<file path="config.mk">
export PLATFORM = asap7
export DESIGN_NAME = crank_wheel_decoder
export DESIGN_NICKNAME = d
export VERILOG_FILES = /design/src/rtl/efi_pkg.sv /design/src/rtl/vr_edge_sync.sv /design/src/rtl/crank_wheel_decoder.sv
export SDC_FILE = /design/constraint.sdc
export NUM_CORES = 1
export LEC_CHECK = 0
export BUFFER_PORTS_ARGS = -buffer_cell BUFx2_ASAP7_75t_R
export CORE_ASPECT_RATIO = 1.4
export CORE_UTILIZATION = 60
export CORNER = TC
export DETAILED_ROUTE_END_ITERATION = 7
export MAX_ROUTING_LAYER = M5
export PLACE_DENSITY = 0.78
export SYNTH_ARGS = -nofsm -noshare
export SYNTH_HDL_FRONTEND = slang
export SYNTH_SLANG_ARGS = --single-unit
</file>
<file path="constraint.sdc">
# times in ps, capacitances in fF
create_clock -name clk_efi -period 1074 [get_ports clk_efi]
set_clock_uncertainty 15 [all_clocks]
set_input_delay 107.4 -clock clk_efi [delete_from_list [all_inputs] [get_ports clk_efi]]
set_output_delay 107.4 -clock clk_efi [all_outputs]
set_load 1 [all_outputs]
</file>
<file path="src/rtl/efi_pkg.sv">
// Shared EFI definitions: wheel geometry,
// counter widths and crank decoder states.
package efi_pkg;

  localparam int TEETH_PER_REV = 58;
  localparam int MISSING_TEETH = 2;
  localparam int PERIOD_W = 24;
  localparam int TOOTH_IDX_W = 6;

  typedef enum logic [1:0] {
    IDLE,
    HUNT,
    SYNCED
  } crank_state_t;

endpackage

</file>
<file path="src/rtl/vr_edge_sync.sv">
// Two-flop synchroniser for the VR input
// followed by a registered rising-edge pulse.
module vr_edge_sync (
  input  logic clk,
  input  logic rst,
  input  logic din,
  output logic rise
);

  logic s1, s2, s3;

  always_ff @(posedge clk or posedge rst) begin
    if (rst) begin
      s1 <= 1'b0;
      s2 <= 1'b0;
      s3 <= 1'b0;
      rise <= 1'b0;
    end else begin
      s1 <= din;
      s2 <= s1;
      s3 <= s2;
      rise <= s2 & ~s3;
    end
  end

endmodule

</file>
<file path="src/rtl/crank_wheel_decoder.sv">
// Missing-tooth crank decoder: gap search,
// tooth indexing, period and stall tracking.
module crank_wheel_decoder
  import efi_pkg::*;
#(
  parameter int TEETH = TEETH_PER_REV,
  parameter int CNT_W = PERIOD_W,
  parameter int MIN_PERIOD = 40,
  parameter int TIMEOUT = 2000000
) (
  input  logic clk_efi,
  input  logic rst,
  input  logic vrin,
  output logic tooth_strobe,
  output logic [TOOTH_IDX_W-1:0] tooth_idx,
  output logic [CNT_W-1:0] tooth_period,
  output logic synced,
  output logic [7:0] sync_loss_cnt
);

  localparam logic [CNT_W-1:0] MIN_V =
    CNT_W'(MIN_PERIOD);
  localparam logic [CNT_W-1:0] TO_V =
    CNT_W'(TIMEOUT);
  localparam logic [TOOTH_IDX_W-1:0] LAST =
    TOOTH_IDX_W'(TEETH - 1);

  logic rise;

  vr_edge_sync u_sync (
    .clk (clk_efi),
    .rst (rst),
    .din (vrin),
    .rise(rise)
  );

  crank_state_t state_q, state_d;
  logic [CNT_W-1:0] cnt_q, prev_q;
  logic prev_valid_q;
  logic [CNT_W:0] thresh;
  logic stall, accept, gap, at_last;
  logic store, loss, bump_loss;
  logic [TOOTH_IDX_W-1:0] idx_d;
  logic synced_d;

  // 1.5x threshold held one bit wider so it cannot wrap
  always_comb begin
    thresh = {1'b0, prev_q}
           + {2'b00, prev_q[CNT_W-1:1]};
    stall = (cnt_q == TO_V);
    accept = rise && (cnt_q >= MIN_V) && !stall;
    gap = prev_valid_q && ({1'b0, cnt_q} > thresh);
    at_last = (tooth_idx == LAST);
  end

  always_ff @(posedge clk_efi or posedge rst) begin
    if (rst) state_q <= IDLE;
    else     state_q <= state_d;
  end

  always_comb begin
    state_d = state_q;
    unique case (state_q)
      IDLE:
        if (accept) state_d = HUNT;
      HUNT:
        if (accept && gap) state_d = SYNCED;
      SYNCED:
        if (accept && (gap != at_last))
          state_d = HUNT;
      default: state_d = IDLE;
    endcase
    if (stall) state_d = IDLE;
  end

  always_comb begin
    store = accept && (state_q != IDLE) && !gap;
    loss = accept && (state_q == SYNCED)
        && (gap != at_last);
    bump_loss = loss
             || (stall && (state_q == SYNCED));
    idx_d = tooth_idx;
    synced_d = synced;
    unique case (1'b1)
      stall, loss: begin
        idx_d = '0;
        synced_d = 1'b0;
      end
      accept && (state_q == HUNT) && gap: begin
        idx_d = '0;
        synced_d = 1'b1;
      end
      accept && (state_q == SYNCED) && !loss:
        idx_d = gap ? '0 : tooth_idx + 1'b1;
      default: ;
    endcase
  end

  always_ff @(posedge clk_efi or posedge rst) begin
    if (rst) begin
      cnt_q <= '0;
      prev_q <= '0;
      prev_valid_q <= 1'b0;
      tooth_strobe <= 1'b0;
      tooth_idx <= '0;
      tooth_period <= '0;
      synced <= 1'b0;
      sync_loss_cnt <= '0;
    end else begin
      tooth_strobe <= accept;
      tooth_idx <= idx_d;
      synced <= synced_d;
      if (accept)
        cnt_q <= CNT_W'(1);
      else if (cnt_q != '1)
        cnt_q <= cnt_q + 1'b1;
      if (stall) begin
        prev_valid_q <= 1'b0;
        tooth_period <= '0;
      end else if (store) begin
        prev_q <= cnt_q;
        tooth_period <= cnt_q;
        prev_valid_q <= 1'b1;
      end
      if (bump_loss && (sync_loss_cnt != 8'hFF))
        sync_loss_cnt <= sync_loss_cnt + 1'b1;
    end
  end

endmodule
</file>
==> results of run 1 <==
## per-layer routing
metal / share of wire / routed length, um
M2: 0.32 / 710
M3: 0.57 / 1240
M4: 0.084 / 183
M5: 0.026 / 56
M6: 0 / 0
M7: 0 / 0
## metrics by stage
| stage | util | std cells |
|---|---|---|
| final | 0.650 | 1015 |
| after CTS | 0.650 | 1015 |
| after global routing | 0.650 | 1015 |
| after detailed placement | 0.637 | 999 |
| after global placement | 0.637 | 999 |
| after floorplan | - | 911 |
## worst max-delay path: stages, from the launching register on
cell and delay (ps):
DFFASRHQNx1 118, NAND2x1 49, OR4x1 27, AO21x1 27
AO221x1 55, AND4x1 40, NOR3x1 20, OR5x1 49
OA221x2 41, OAI21x1 9, AOI211x1 33, OA21x2 37
BUFx3 64, OR2x2 67, NAND2x1 19, OA21x2 25
## state kept, by name, indices dropped and copies added, names as in the netlist
register       count
cnt_q             24
sync_loss_cnt      8
u_sync.s1          1
tooth_strobe       1
u_sync.rise        1
state_q            2
prev_q            24
tooth_period      24
prev_valid_q       1
u_sync.s2          1
u_sync.s3          1
tooth_idx          6
synced             1
## area by class of cell
type | count | area (sq um) | area share
inverters | 96 | 4.24 | 0.0369
flip-flops and latches | 95 | 36.0 | 0.313
repair buffers | 44 | 3.24 | 0.0282
multi-input cells | 553 | 61.6 | 0.536
tie cells | 95 | 4.16 | 0.0362
well taps | 116 | 3.38 | 0.0294
clock buffers | 10 | 0.991 | 0.00863
clock inverters | 6 | 1.27 | 0.0110
## cell families after synthesis
| group | after synthesis | share of synthesized area |
|---|---|---|
| buffers and inverters | 168 | 0.0949 |
| and+or+nand+nor | 268 | 0.236 |
| adders and majority gates | 6 | 0.00730 |
| other | 1 | 0.000405 |
| AOI/OAI and AO/OA | 213 | 0.229 |
| xor gates and xnor gates | 66 | 0.0988 |
| DFF | 95 | 0.334 |
## worst paths after layout
kind	to	slack [ps]
setup / recovery	tooth_period[14]$_DFFE_PP0P_	334
hold / removal	u_sync.s1$_DFF_PP0_	19
setup reg to reg	tooth_period[14]$_DFFE_PP0P_	334
hold reg to reg	u_sync.s2$_DFF_PP0_	31
max in group asynchronous	tooth_period[6]$_DFFE_PP0P_	861
min in group asynchronous	u_sync.s1$_DFF_PP0_	44
## cells in the final DEF, fill, tap and decap left out, types with 28 or more instances in the layout
cell         count
AND3x1          28
AO21x1          44
BUFx2           43
DFFASRHQNx1     95
INVx1           94
NAND2x1         48
OA21x2          61
OR3x1           45
OR4x1           28
TIEHIx1         95
XNOR2x2         36
## synthesized netlist by cell type, types with 5 or more instances
master       number  area (sq um)
OAI21x1          17          1.98
NAND3x1           6         0.962
AND3x1           28          2.45
OR4x1            28          2.86
OAI22x1          17          2.48
AO22x1            8          1.05
AND5x1            8         0.933
NAND2x1          48          4.20
OA211x2          19          2.22
BUFx2            53          3.86
AO21x1           44          3.85
XNOR2x1           5         0.875
BUFx6f            7          1.02
MAJx2             6         0.787
INVx1            95          4.16
OR2x2            25          2.19
AND4x1           15          1.53
AND2x2           25          2.19
NOR2x1           20          1.75
BUFx3             9         0.787
OR3x1            45          3.94
XNOR2x2          36          5.77
OR5x1            14          1.63
AOI21x1           8         0.933
OA21x2           61          6.23
XOR2x2           25          4.01
DFFASRHQNx1      95          36.0
OA22x2           14          2.04
## power breakdown
part	internal (mW)	switching, mW
sequential	0.0939	0.0317
combinational	0.0907	0.0731
clock	0.0198	0.0393
==> impl_results.md, run 1 <==
- Status: finished clean
- HP Start: vrin
- 1st-pass router iterations: 4
- Pin count of the biggest net entering global routing: 55
- Post-Route WL: 2.19 mm
- Slew @ Worst Pin: 221 ps
- Worst slack, placed: 351 ps
- Fin Setup TNS: 0 ps
- R2R cell count: 15
- CTS tree: done
- M3 Usage GRT: 0.262
- Worst vdd ir: 1.79 mV
- Hold_buf cts: 0
- Final Max Slew Viols: 0
- Vias post-DR: 7,846
- Worst setup startpoint: prev_q[6]$_DFFE_PP0P_
- Final Hold Viols: 0
- Die width: 13.3 um
- Slew Limit Headroom: 0.310
- CTS sink cnt: 95
- Warnings from Yosys: 1
- Arrival time at the worst endpoint: 778 ps
- Port Buf Inserts: 42
- Wire per inst: 2.15 um
- Asr flop ratio synth: 1.00
- Initial Util: 0.611
- Core area: 177 sq um
- Setup ws final: 334 ps
- Reg-to-Reg Start: prev_q[6]$_DFFE_PP0P_
- Residual DRC count: 0
- Initial DRC count: 187
- Max Root-Sink Buffers: 2
- Vias in the first global route: 7,110
- Worst EP required: 1111 ps
- Element type at the critical path end: flop
- Seq/Total Area, Yosys: 0.334
- Num rows: 58
- H-tree levels: 3
- Gr usage total: 0.147
- Worst hold path stage count: 1
- Busiest grt layer: M3
- Post-Syn Area per Cell: 0.132 sq um
- Final ANT Viol Nets: 0
- Max Cap Violations: 0
- M4 usage: 0.0185
- CTS clk-pin slew, worst paths: 31 ps
- CP Launch Type: flop
- Post-Synthesis Cells: 817
- HP Class: in -> reg
- PD cells: 3030 mW/mm^2
- Min Hold Slack: 19.2 ps
- RSZ-0062 raised after global routing: false
- Clock root buffer: BUFx4
- WS Path Type: reg -> reg
- Fill cells: 889
- Seq cells post-synth: 95
- Net count, final: 897
- Die height: 17.9 um
- Post-route minimum period: 740 ps
- Number of library cell types mapped by synthesis: 44
- Share of layout cells above drive strength 1: 0.315
- Static Leakage: 90.7 nW
- Total CTS buffers: 9
- Post-Place Cell Area: 113 sq um
- Setup violations, final: 0
- Die area: 238 sq um
- Synth Cell Area: 108 sq um
- Main synth FF type: DFFASRHQNx1
- RD Place Congestion: 0.644
- Fin area: 115 sq um
- Detailed placement HPWL: 1.65 mm
- M2 Usage GRT: 0.233
- Setup bufs post-CTS: 0
- Vias per std cell: 7.73
- I/O Pins: 43
- Total congestion overflow: 0
- Antenna cells: 0
- Clock Latency Late Sink: 70 ps
- PnR Total Power: 349 uW
- First-pass GRT wire length: 3.50 mm
- Fin crit share: 0.689
- Crit Path Max Fanout: 54
- Synthesis-to-layout area growth: 6.49%
- Max Fclk: 1350 MHz
- PostCTS Resize Cnt: 0
No activity file was read; power rests on OpenSTA's default activity.
==> inputs of run 2 (changes only) <==
--- a/config.mk
+++ b/config.mk
@@ -7,11 +7,11 @@
 export LEC_CHECK = 0
 export BUFFER_PORTS_ARGS = -buffer_cell BUFx2_ASAP7_75t_R
 export CORE_ASPECT_RATIO = 1.4
-export CORE_UTILIZATION = 60
+export CORE_UTILIZATION = 56
 export CORNER = TC
 export DETAILED_ROUTE_END_ITERATION = 7
 export MAX_ROUTING_LAYER = M5
-export PLACE_DENSITY = 0.78
+export PLACE_DENSITY = 0.77
 export SYNTH_ARGS = -nofsm -noshare
 export SYNTH_HDL_FRONTEND = slang
 export SYNTH_SLANG_ARGS = --single-unit
==> constraint.sdc (replaced) <==
# times in ps, capacitances in fF
create_clock -name clk_efi -period 640 [get_ports clk_efi]
set_clock_uncertainty 15 [all_clocks]
set_input_delay 64 -clock clk_efi [delete_from_list [all_inputs] [get_ports clk_efi]]
set_output_delay 64 -clock clk_efi [all_outputs]
set_load 1 [all_outputs]
==> impl_results.md, run 2 (same netlist as run 1, synthesis figures left out) <==
- M2 Usage GRT: 0.217 (was 0.233)
- Fin crit share: 0.978 (was 0.689)
- I/O Pins: 43 (unchanged)
- Total congestion overflow: 0 (unchanged)
- Clock Latency Late Sink: 70 ps (about the same)
- Fill cells: 1,025 (was 889)
- HP Class: in -> reg (unchanged)
- Setup violations, final: 0 (unchanged)
- Max Cap Violations: 0 (unchanged)
- Vias in the first global route: 7,004 (was 7,110)
- Initial Util: 0.571 (was 0.611)
- Final ANT Viol Nets: 0 (unchanged)
- Fin Setup TNS: 0 ps (unchanged)
- WS Path Type: reg -> reg (unchanged)
- Crit-path cells: BUFx3, OR3x1, AND4x1, AO21x2, AO21x2, XNOR2x1, AO22x1, OR5x1, OA221x2, OAI21x1, AOI211x1, OR5x1, OA211x2, OR4x1, XNOR2x1 (was NAND2x1, OR4x1, AO21x1, AO221x1, AND4x1, NOR3x1, OR5x1, OA221x2, OAI21x1, AOI211x1, OA21x2, BUFx3, OR2x2, NAND2x1, OA21x2)
- Top flop regs: cnt_q (24), prev_q (24), tooth_period (24) (unchanged)
- Finished Layout Cells: 1,070 (was 1,015)
- Setup ws final: 14.2 ps (was 334 ps)
- Worst slack, placed: 6.56 ps (was 351 ps)
- RD Place Congestion: 0.649 (was 0.644)
- Die width: 13.7 um (was 13.3 um)
- Busiest grt layer: M3 (unchanged)
- CTS tree: done (unchanged)
- Die area: 253 sq um (was 238 sq um)
- Crit path max-delay family: compound AO/OA/AOI/OAI gates (was simple AND/OR/NAND/NOR gates)
- Port Buf Inserts: 42 (unchanged)
- Worst vdd ir: 1.58 mV (was 1.79 mV)
- Synthesis-to-layout area growth: 11.2% (was 6.49%)
- Slew @ Worst Pin: 211 ps (was 221 ps)
- Status: finished clean (unchanged)
- Dpl cells: 1,049 (was 999)
- CTS sink cnt: 95 (unchanged)
- Post-Route WL: 2.17 mm (was 2.19 mm)
- R2R cell count: 15 (unchanged)
- CP Launch Type: flop (unchanged)
- Final Max Slew Viols: 0 (unchanged)
- Element type at the critical path end: flop (unchanged)
- Final Hold Viols: 0 (unchanged)
- Worst hold path stage count: 3 (was 1)
- Residual DRC count: 0 (unchanged)
- Num rows: 60 (was 58)
- CTS clk-pin slew, worst paths: 34 ps (was 31 ps)
- Vias per std cell: 7.31 (was 7.73)
- Most frequent cells in the layout: DFFASRHQNx1 (95), TIEHIx1 (95), INVx1 (94) (unchanged)
- First-pass GRT wire length: 3.48 mm (was 3.50 mm)
- Crit Path Max Fanout: 8 (was 54)
- Worst EP required: 676 ps (was 1111 ps)
- HP Start: vrin (unchanged)
- Gr usage total: 0.137 (was 0.147)
- Max Fclk: 1600 MHz (was 1350 MHz)
- Die height: 18.4 um (was 17.9 um)
- Pin count of the biggest net entering global routing: 68 (was 55)
- Reg-to-Reg Start: prev_q[4]$_DFFE_PP0P_ (was prev_q[6]$_DFFE_PP0P_)
- Slew Limit Headroom: 0.341 (was 0.310)
- 1st-pass router iterations: 4 (unchanged)
- Post-route minimum period: 626 ps (was 740 ps)
- M4 WL post-DR: 142 um (was 183 um)
- Antenna cells: 0 (unchanged)
- Clock root buffer: BUFx4 (unchanged)
- Vias post-DR: 7,827 (was 7,846)
- WHS Endpoint: u_sync.s1$_DFF_PP0_ (unchanged)
- Wire length on M3: 1.25 mm (was 1.24 mm)
- H-tree levels: 3 (unchanged)
- Detailed placement HPWL: 1.69 mm (was 1.65 mm)
- PD cells: 5030 mW/mm^2 (was 3030 mW/mm^2)
- Net count, final: 948 (was 897)
- Max Root-Sink Buffers: 2 (unchanged)
- Share of layout cells above drive strength 1: 0.353 (was 0.315)
- Buf/Inv on CP: 1 (unchanged)
- WL M2: 728 um (was 710 um)
- Static Leakage: 102 nW (was 90.7 nW)
- Core area: 189 sq um (was 177 sq um)
- RSZ-0062 raised after global routing: false (unchanged)
- Total CTS buffers: 9 (unchanged)
- Arrival time at the worst endpoint: 662 ps (was 778 ps)
- Max incr delay on CP: 86 ps (was 118 ps)
- R2R Path End: sync_loss_cnt[6]$_DFFE_PP0P_ (was tooth_period[14]$_DFFE_PP0P_)
- R2R Setup Slk: 14 ps (was 334 ps)
- Wire per inst: 2.02 um (was 2.15 um)
- CP max stage cell: DFFASRHQNx1 (unchanged)
- Initial DRC count: 174 (was 187)
- M4 usage: 0.0142 (was 0.0185)
- M3 Usage GRT: 0.247 (was 0.262)
[run 2: metrics by stage]
| step | hold slack (ps) | utilization | cell area [sq um] | power [mW] |
|---|---|---|---|---|
| after floorplan | 31.6 | - | 112 | 0.455 |
| after global placement | 31.8 | 0.620 | 117 | 0.496 |
| after detailed placement | 31.9 | 0.620 | 117 | 0.498 |
| after CTS | 5.66 | 0.633 | 120 | 0.605 |
| after global routing | 3.29 | 0.635 | 120 | 0.627 |
| final | 8.67 | 0.635 | 120 | 0.604 |
[run 2: worst max path at each step]
stage / to / depth (start not counted) / startpoint
finish: sync_loss_cnt[6]$_DFFE_PP0P_ / 15 / prev_q[4]$_DFFE_PP0P_
global placement: sync_loss_cnt[6]$_DFFE_PP0P_ / 14 / prev_q[4]$_DFFE_PP0P_
global route: sync_loss_cnt[6]$_DFFE_PP0P_ / 14 / prev_q[14]$_DFFE_PP0P_
floorplan: sync_loss_cnt[6]$_DFFE_PP0P_ / 16 / prev_q[5]$_DFFE_PP0P_
detailed placement: sync_loss_cnt[6]$_DFFE_PP0P_ / 14 / prev_q[4]$_DFFE_PP0P_
CTS: sync_loss_cnt[6]$_DFFE_PP0P_ / 14 / prev_q[4]$_DFFE_PP0P_
[run 2: routing by layer]
layer,share of wire,vias to the layer above
M2,0.34,4395
M3,0.58,400
M6,0,0
M7,0,-
M4,0.066,38
M1,-,2994
M5,0.021,0
[run 2: timing repair]
action | CTS | global route
endpoints found under the setup margin | 0 | 33
hold endpoints to repair | 1 | 0
hold buffers | 2 | 0
setup buffers | 0 | 3
resized for setup | 0 | 2
[run 2: tightest hold or removal path: cells and delay by family]
family / cells / cell delay, ps
buf+inv: 3 / 49
[run 2: layout make-up]
cell class,instances,area (sq um),area share
multi-input combinational,553,61.6,0.513
sequential,95,36.0,0.300
timing repair buffer,95,8.08,0.0673
inverter,96,4.24,0.0353
tie,95,4.16,0.0346
tap,120,3.50,0.0292
clock inverter,6,1.31,0.0109
clock buffer,10,1.09,0.00911
[run 2: report_power, final]
part / leakage, nW / internal [mW] / total, mW / switching [mW]
sequential: 14.3 / 0.157 / 0.186 / 0.0285
clock: 2.25 / 0.0381 / 0.108 / 0.0698
combinational: 85.1 / 0.164 / 0.310 / 0.146
total: 102 / 0.360 / 0.604 / 0.244
==> inputs of run 3 (changes only) <==
--- a/config.mk
+++ b/config.mk
@@ -5,13 +5,15 @@
 export SDC_FILE = /design/constraint.sdc
 export NUM_CORES = 1
 export LEC_CHECK = 0
+export ABC_AREA = 1
 export BUFFER_PORTS_ARGS = -buffer_cell BUFx2_ASAP7_75t_R
 export CORE_ASPECT_RATIO = 1.4
-export CORE_UTILIZATION = 56
+export CORE_UTILIZATION = 57
 export CORNER = TC
 export DETAILED_ROUTE_END_ITERATION = 7
 export MAX_ROUTING_LAYER = M5
-export PLACE_DENSITY = 0.77
+export PLACE_DENSITY = 0.78
+export SKIP_LAST_GASP = 1
 export SYNTH_ARGS = -nofsm -noshare
 export SYNTH_HDL_FRONTEND = slang
 export SYNTH_SLANG_ARGS = --single-unit
==> impl_results.md, run 3 <==
- Port Buf Inserts: 42 (unchanged)
- Fin crit share: 0.966 (was 0.978)
- Initial DRC count: 121 (was 174)
- Clock Latency Late Sink: 70 ps (about the same)
- Share of layout cells above drive strength 1: 0.203 (was 0.353)
- P_int: 247 uW (was 360 uW)
- Synth Cell Area: 128 sq um (was 108 sq um)
- Post-Synthesis Cells: 1,049 (was 817)
- Post-Route WL: 2.60 mm (was 2.17 mm)
- Static Leakage: 120 nW (was 102 nW)
- Seq. cell area: 36.0 sq um (unchanged)
- R2R Setup Slk: 22 ps (was 14 ps)
- Gr usage total: 0.148 (was 0.137)
- Crit-path cells: INVx1, OA21x2, INVx1, OAI21x1, NOR2x2, AOI21x1, AOI21x1, XOR2x2, NAND2x1, AOI21x1, NAND2x1, NOR2x1, OAI21x1, AOI21x1, OR3x2, BUFx6f, NOR2x1, AO21x2 (was BUFx3, OR3x1, AND4x1, AO21x2, AO21x2, XNOR2x1, AO22x1, OR5x1, OA221x2, OAI21x1, AOI211x1, OR5x1, OA211x2, OR4x1, XNOR2x1)
- Reg-to-Reg Start: prev_q[10]$_DFFE_PP0P_ (was prev_q[4]$_DFFE_PP0P_)
- I/O Pins: 43 (unchanged)
- CTS clk-pin slew, worst paths: 29 ps (was 34 ps)
- Clock root buffer: BUFx4 (unchanged)
- Max Fclk: 1620 MHz (was 1600 MHz)
- Net count, final: 1,181 (was 948)
- Top cells by count, synth: INVx1 (172), NAND2x1 (124), NOR2x1 (119), OAI21x1 (102), AOI21x1 (99) (was DFFASRHQNx1 (95), INVx1 (95), OA21x2 (61), BUFx2 (53), NAND2x1 (48))
- Status: finished clean (unchanged)
- Slew Limit Headroom: 0.518 (was 0.341)
- Synth top area cells: DFFASRHQNx1 (28%), OAI21x1 (9.3%), AOI21x1 (9.0%), NAND2x1 (8.5%), NOR2x1 (8.1%) (was DFFASRHQNx1 (33%), OA21x2 (5.8%), XNOR2x2 (5.4%), NAND2x1 (3.9%), INVx1 (3.9%))
- Crit path max-delay family: compound AO/OA/AOI/OAI gates (unchanged)
- Crit Path Max Fanout: 26 (was 8)
- CTS sink cnt: 95 (unchanged)
- Seq/Total Area, Yosys: 0.281 (was 0.334)
- Sw frac: 0.438 (was 0.404)
- 1st-pass router iterations: 4 (unchanged)
- Number of library cell types mapped by synthesis: 39 (was 44)
- Max Root-Sink Buffers: 2 (unchanged)
- Final Hold Viols: 0 (unchanged)
- Vias in the first global route: 8,570 (was 7,004)
- Wire per inst: 1.98 um (was 2.02 um)
- Most frequent cells in the layout: INVx1 (171), NAND2x1 (124), NOR2x1 (119) (was DFFASRHQNx1 (95), TIEHIx1 (95), INVx1 (94))
- Die height: 19.8 um (was 18.4 um)
- Total congestion overflow: 0 (unchanged)
- Clock share of power: 0.221 (was 0.179)
- Main synth FF type: DFFASRHQNx1 (unchanged)
- CP max stage cell: DFFASRHQNx1 (unchanged)
- Worst vdd ir: 1.81 mV (was 1.58 mV)
- Core area: 222 sq um (was 189 sq um)
- Pin count of the biggest net entering global routing: 49 (was 68)
- Asr flop ratio synth: 1.00 (unchanged)
- CTS tree: done (unchanged)
- Setup violations, final: 0 (unchanged)
- Count leader, synth: INVx1
- Synthesis-to-layout area growth: 8.27% (was 11.2%)
- NetSw: 193 uW (was 244 uW)
- Seq pwr share: 0.322 (was 0.308)
- Total CTS buffers: 9 (unchanged)
- Vias post-DR: 9,008 (was 7,827)
- Worst EP required: 677 ps (was 676 ps)
- Post-route minimum period: 618 ps (was 626 ps)
- Detailed placement HPWL: 2.14 mm (was 1.69 mm)
- H-tree levels: 3 (unchanged)
- Seq cells post-synth: 95 (unchanged)
- Antenna cells: 0 (unchanged)
- Stages on worst setup path: 18 (was 15)
- Warnings from Yosys: 1 (unchanged)
- R2R cell count: 18 (was 15)
- Die width: 14.7 um (was 13.7 um)
- Vias per std cell: 6.87 (was 7.31)
- Arrival time at the worst endpoint: 655 ps (was 662 ps)
- Post-Syn Area per Cell: 0.122 sq um (was 0.132 sq um)
- CP Launch Type: flop (unchanged)
- Final Max Slew Viols: 0 (unchanged)
- Multi-input gate area: 80.7 sq um (was 61.6 sq um)
- Commonest non-fill, non-tap cell in the layout: INVx1
- Fill cells: 1,240 (was 1,025)
- Max incr delay on CP: 83 ps (was 86 ps)
- Final ANT Viol Nets: 0 (unchanged)
- Most used cell, CP: AOI21x1
- Post-synth top area share: 0.281 (was 0.334)
- Num rows: 65 (was 60)
- Top flop regs: cnt_q (24), prev_q (24), tooth_period (24) (unchanged)
- RSZ-0062 raised after global routing: false (unchanged)
- Slew @ Worst Pin: 154 ps (was 211 ps)
- Element type at the critical path end: flop (unchanged)
- Min Hold Slack: 6.98 ps (was 8.67 ps)
- Die area: 290 sq um (was 253 sq um)
- HP Class: in -> async (was in -> reg)
- Synth area leader: DFFASRHQNx1 (unchanged)
- Residual DRC count: 0 (unchanged)
- Buf/Inv on CP: 3 (was 1)
- Max Cap Violations: 0 (unchanged)
- WS Path Type: reg -> reg (unchanged)
- Logic pwr share: 0.457 (was 0.513)
- First-pass GRT wire length: 4.18 mm (was 3.48 mm)
- R2R Path End: tooth_period[2]$_DFFE_PP0P_ (was sync_loss_cnt[6]$_DFFE_PP0P_)
- PD cells: 3170 mW/mm^2 (was 5030 mW/mm^2)
- Fin Setup TNS: 0 ps (unchanged)
- Initial Util: 0.579 (was 0.571)
- RD Place Congestion: 0.641 (was 0.649)
run 3: cell count changes after synthesis, moves of 24 or more:
cell     change
BUFx2       -28
NOR2x1      +99
AOI21x1     +91
OR3x1       -38
OR2x2       -24
INVx1       +77
NAND2x1     +76
OA21x2      -30
OAI21x1     +85
OR4x1       -24
run 3: what timing repair did:
action,CTS,global route
gates resized for setup,0,1
hold buffers,2,0
endpoints found under the hold margin,1,0
setup endpoints to repair,0,14
setup buffers,0,6
run 3: metrics by stage:
stage	worst slack (ps)	instance area, sq um	std cells	utilization	power [mW]
after detailed placement	35.0	137	1289	0.616	0.343
after global placement	40.9	137	1289	0.616	0.342
final	21.9	139	1312	0.626	0.440
after floorplan	89.9	132	1143	-	0.329
after CTS	29.1	138	1306	0.624	0.439
after global routing	3.23	139	1312	0.626	0.457
run 3: how the worst max path moves through the flow:
stage / startpoint / end
after floorplan: prev_q[11]$_DFFE_PP0P_ / tooth_idx[0]$_DFFE_PP0P_
after global placement: prev_q[12]$_DFFE_PP0P_ / tooth_period[8]$_DFFE_PP0P_
after detailed placement: prev_q[3]$_DFFE_PP0P_ / tooth_period[21]$_DFFE_PP0P_
after CTS: prev_q[2]$_DFFE_PP0P_ / tooth_period[8]$_DFFE_PP0P_
after global routing: prev_q[12]$_DFFE_PP0P_ / prev_q[1]$_DFFE_PP0P_
final: prev_q[10]$_DFFE_PP0P_ / tooth_period[2]$_DFFE_PP0P_
run 3: cell type report:
type | count | area share
clock buffers | 11 | 0.00840
clock inverters | 4 | 0.00273
multi-input cells | 739 | 0.581
tie cells | 95 | 0.0299
well taps | 130 | 0.0273
inverters | 176 | 0.0562
repair buffers | 62 | 0.0357
flip-flops and latches | 95 | 0.259
run 3: logic make-up after synthesis:
logic type                 after synthesis  share of synthesized area
adders and majority gates                1                    0.00102
buffers and inverters                  214                     0.0906
xor gates and xnor gates                59                     0.0739
AOI/OAI and AO/OA                      310                      0.269
and+or+nand+nor                        369                      0.284
other                                    1                   0.000341
DFF                                     95                      0.281
run 3: routing by layer:
metal / vias to the layer above / wire length [um] / GRT usage
M1: 3523 / - / -
M2: 5071 / 920 / 0.239
M3: 356 / 1470 / 0.261
M4: 58 / 152 / 0.0164
M5: 0 / 57 / 0.0277
M6: 0 / 0 / -
M7: - / 0 / -
run 3: power by group through the flow:
stage | clock network (mW) | logic (mW) | registers, mW
global route | 0.104 | 0.210 | 0.143
CTS | 0.0991 | 0.196 | 0.144
floorplan | 0 | 0.190 | 0.138
global placement | 0 | 0.194 | 0.147
finish | 0.0971 | 0.201 | 0.142
detailed placement | 0 | 0.196 | 0.147
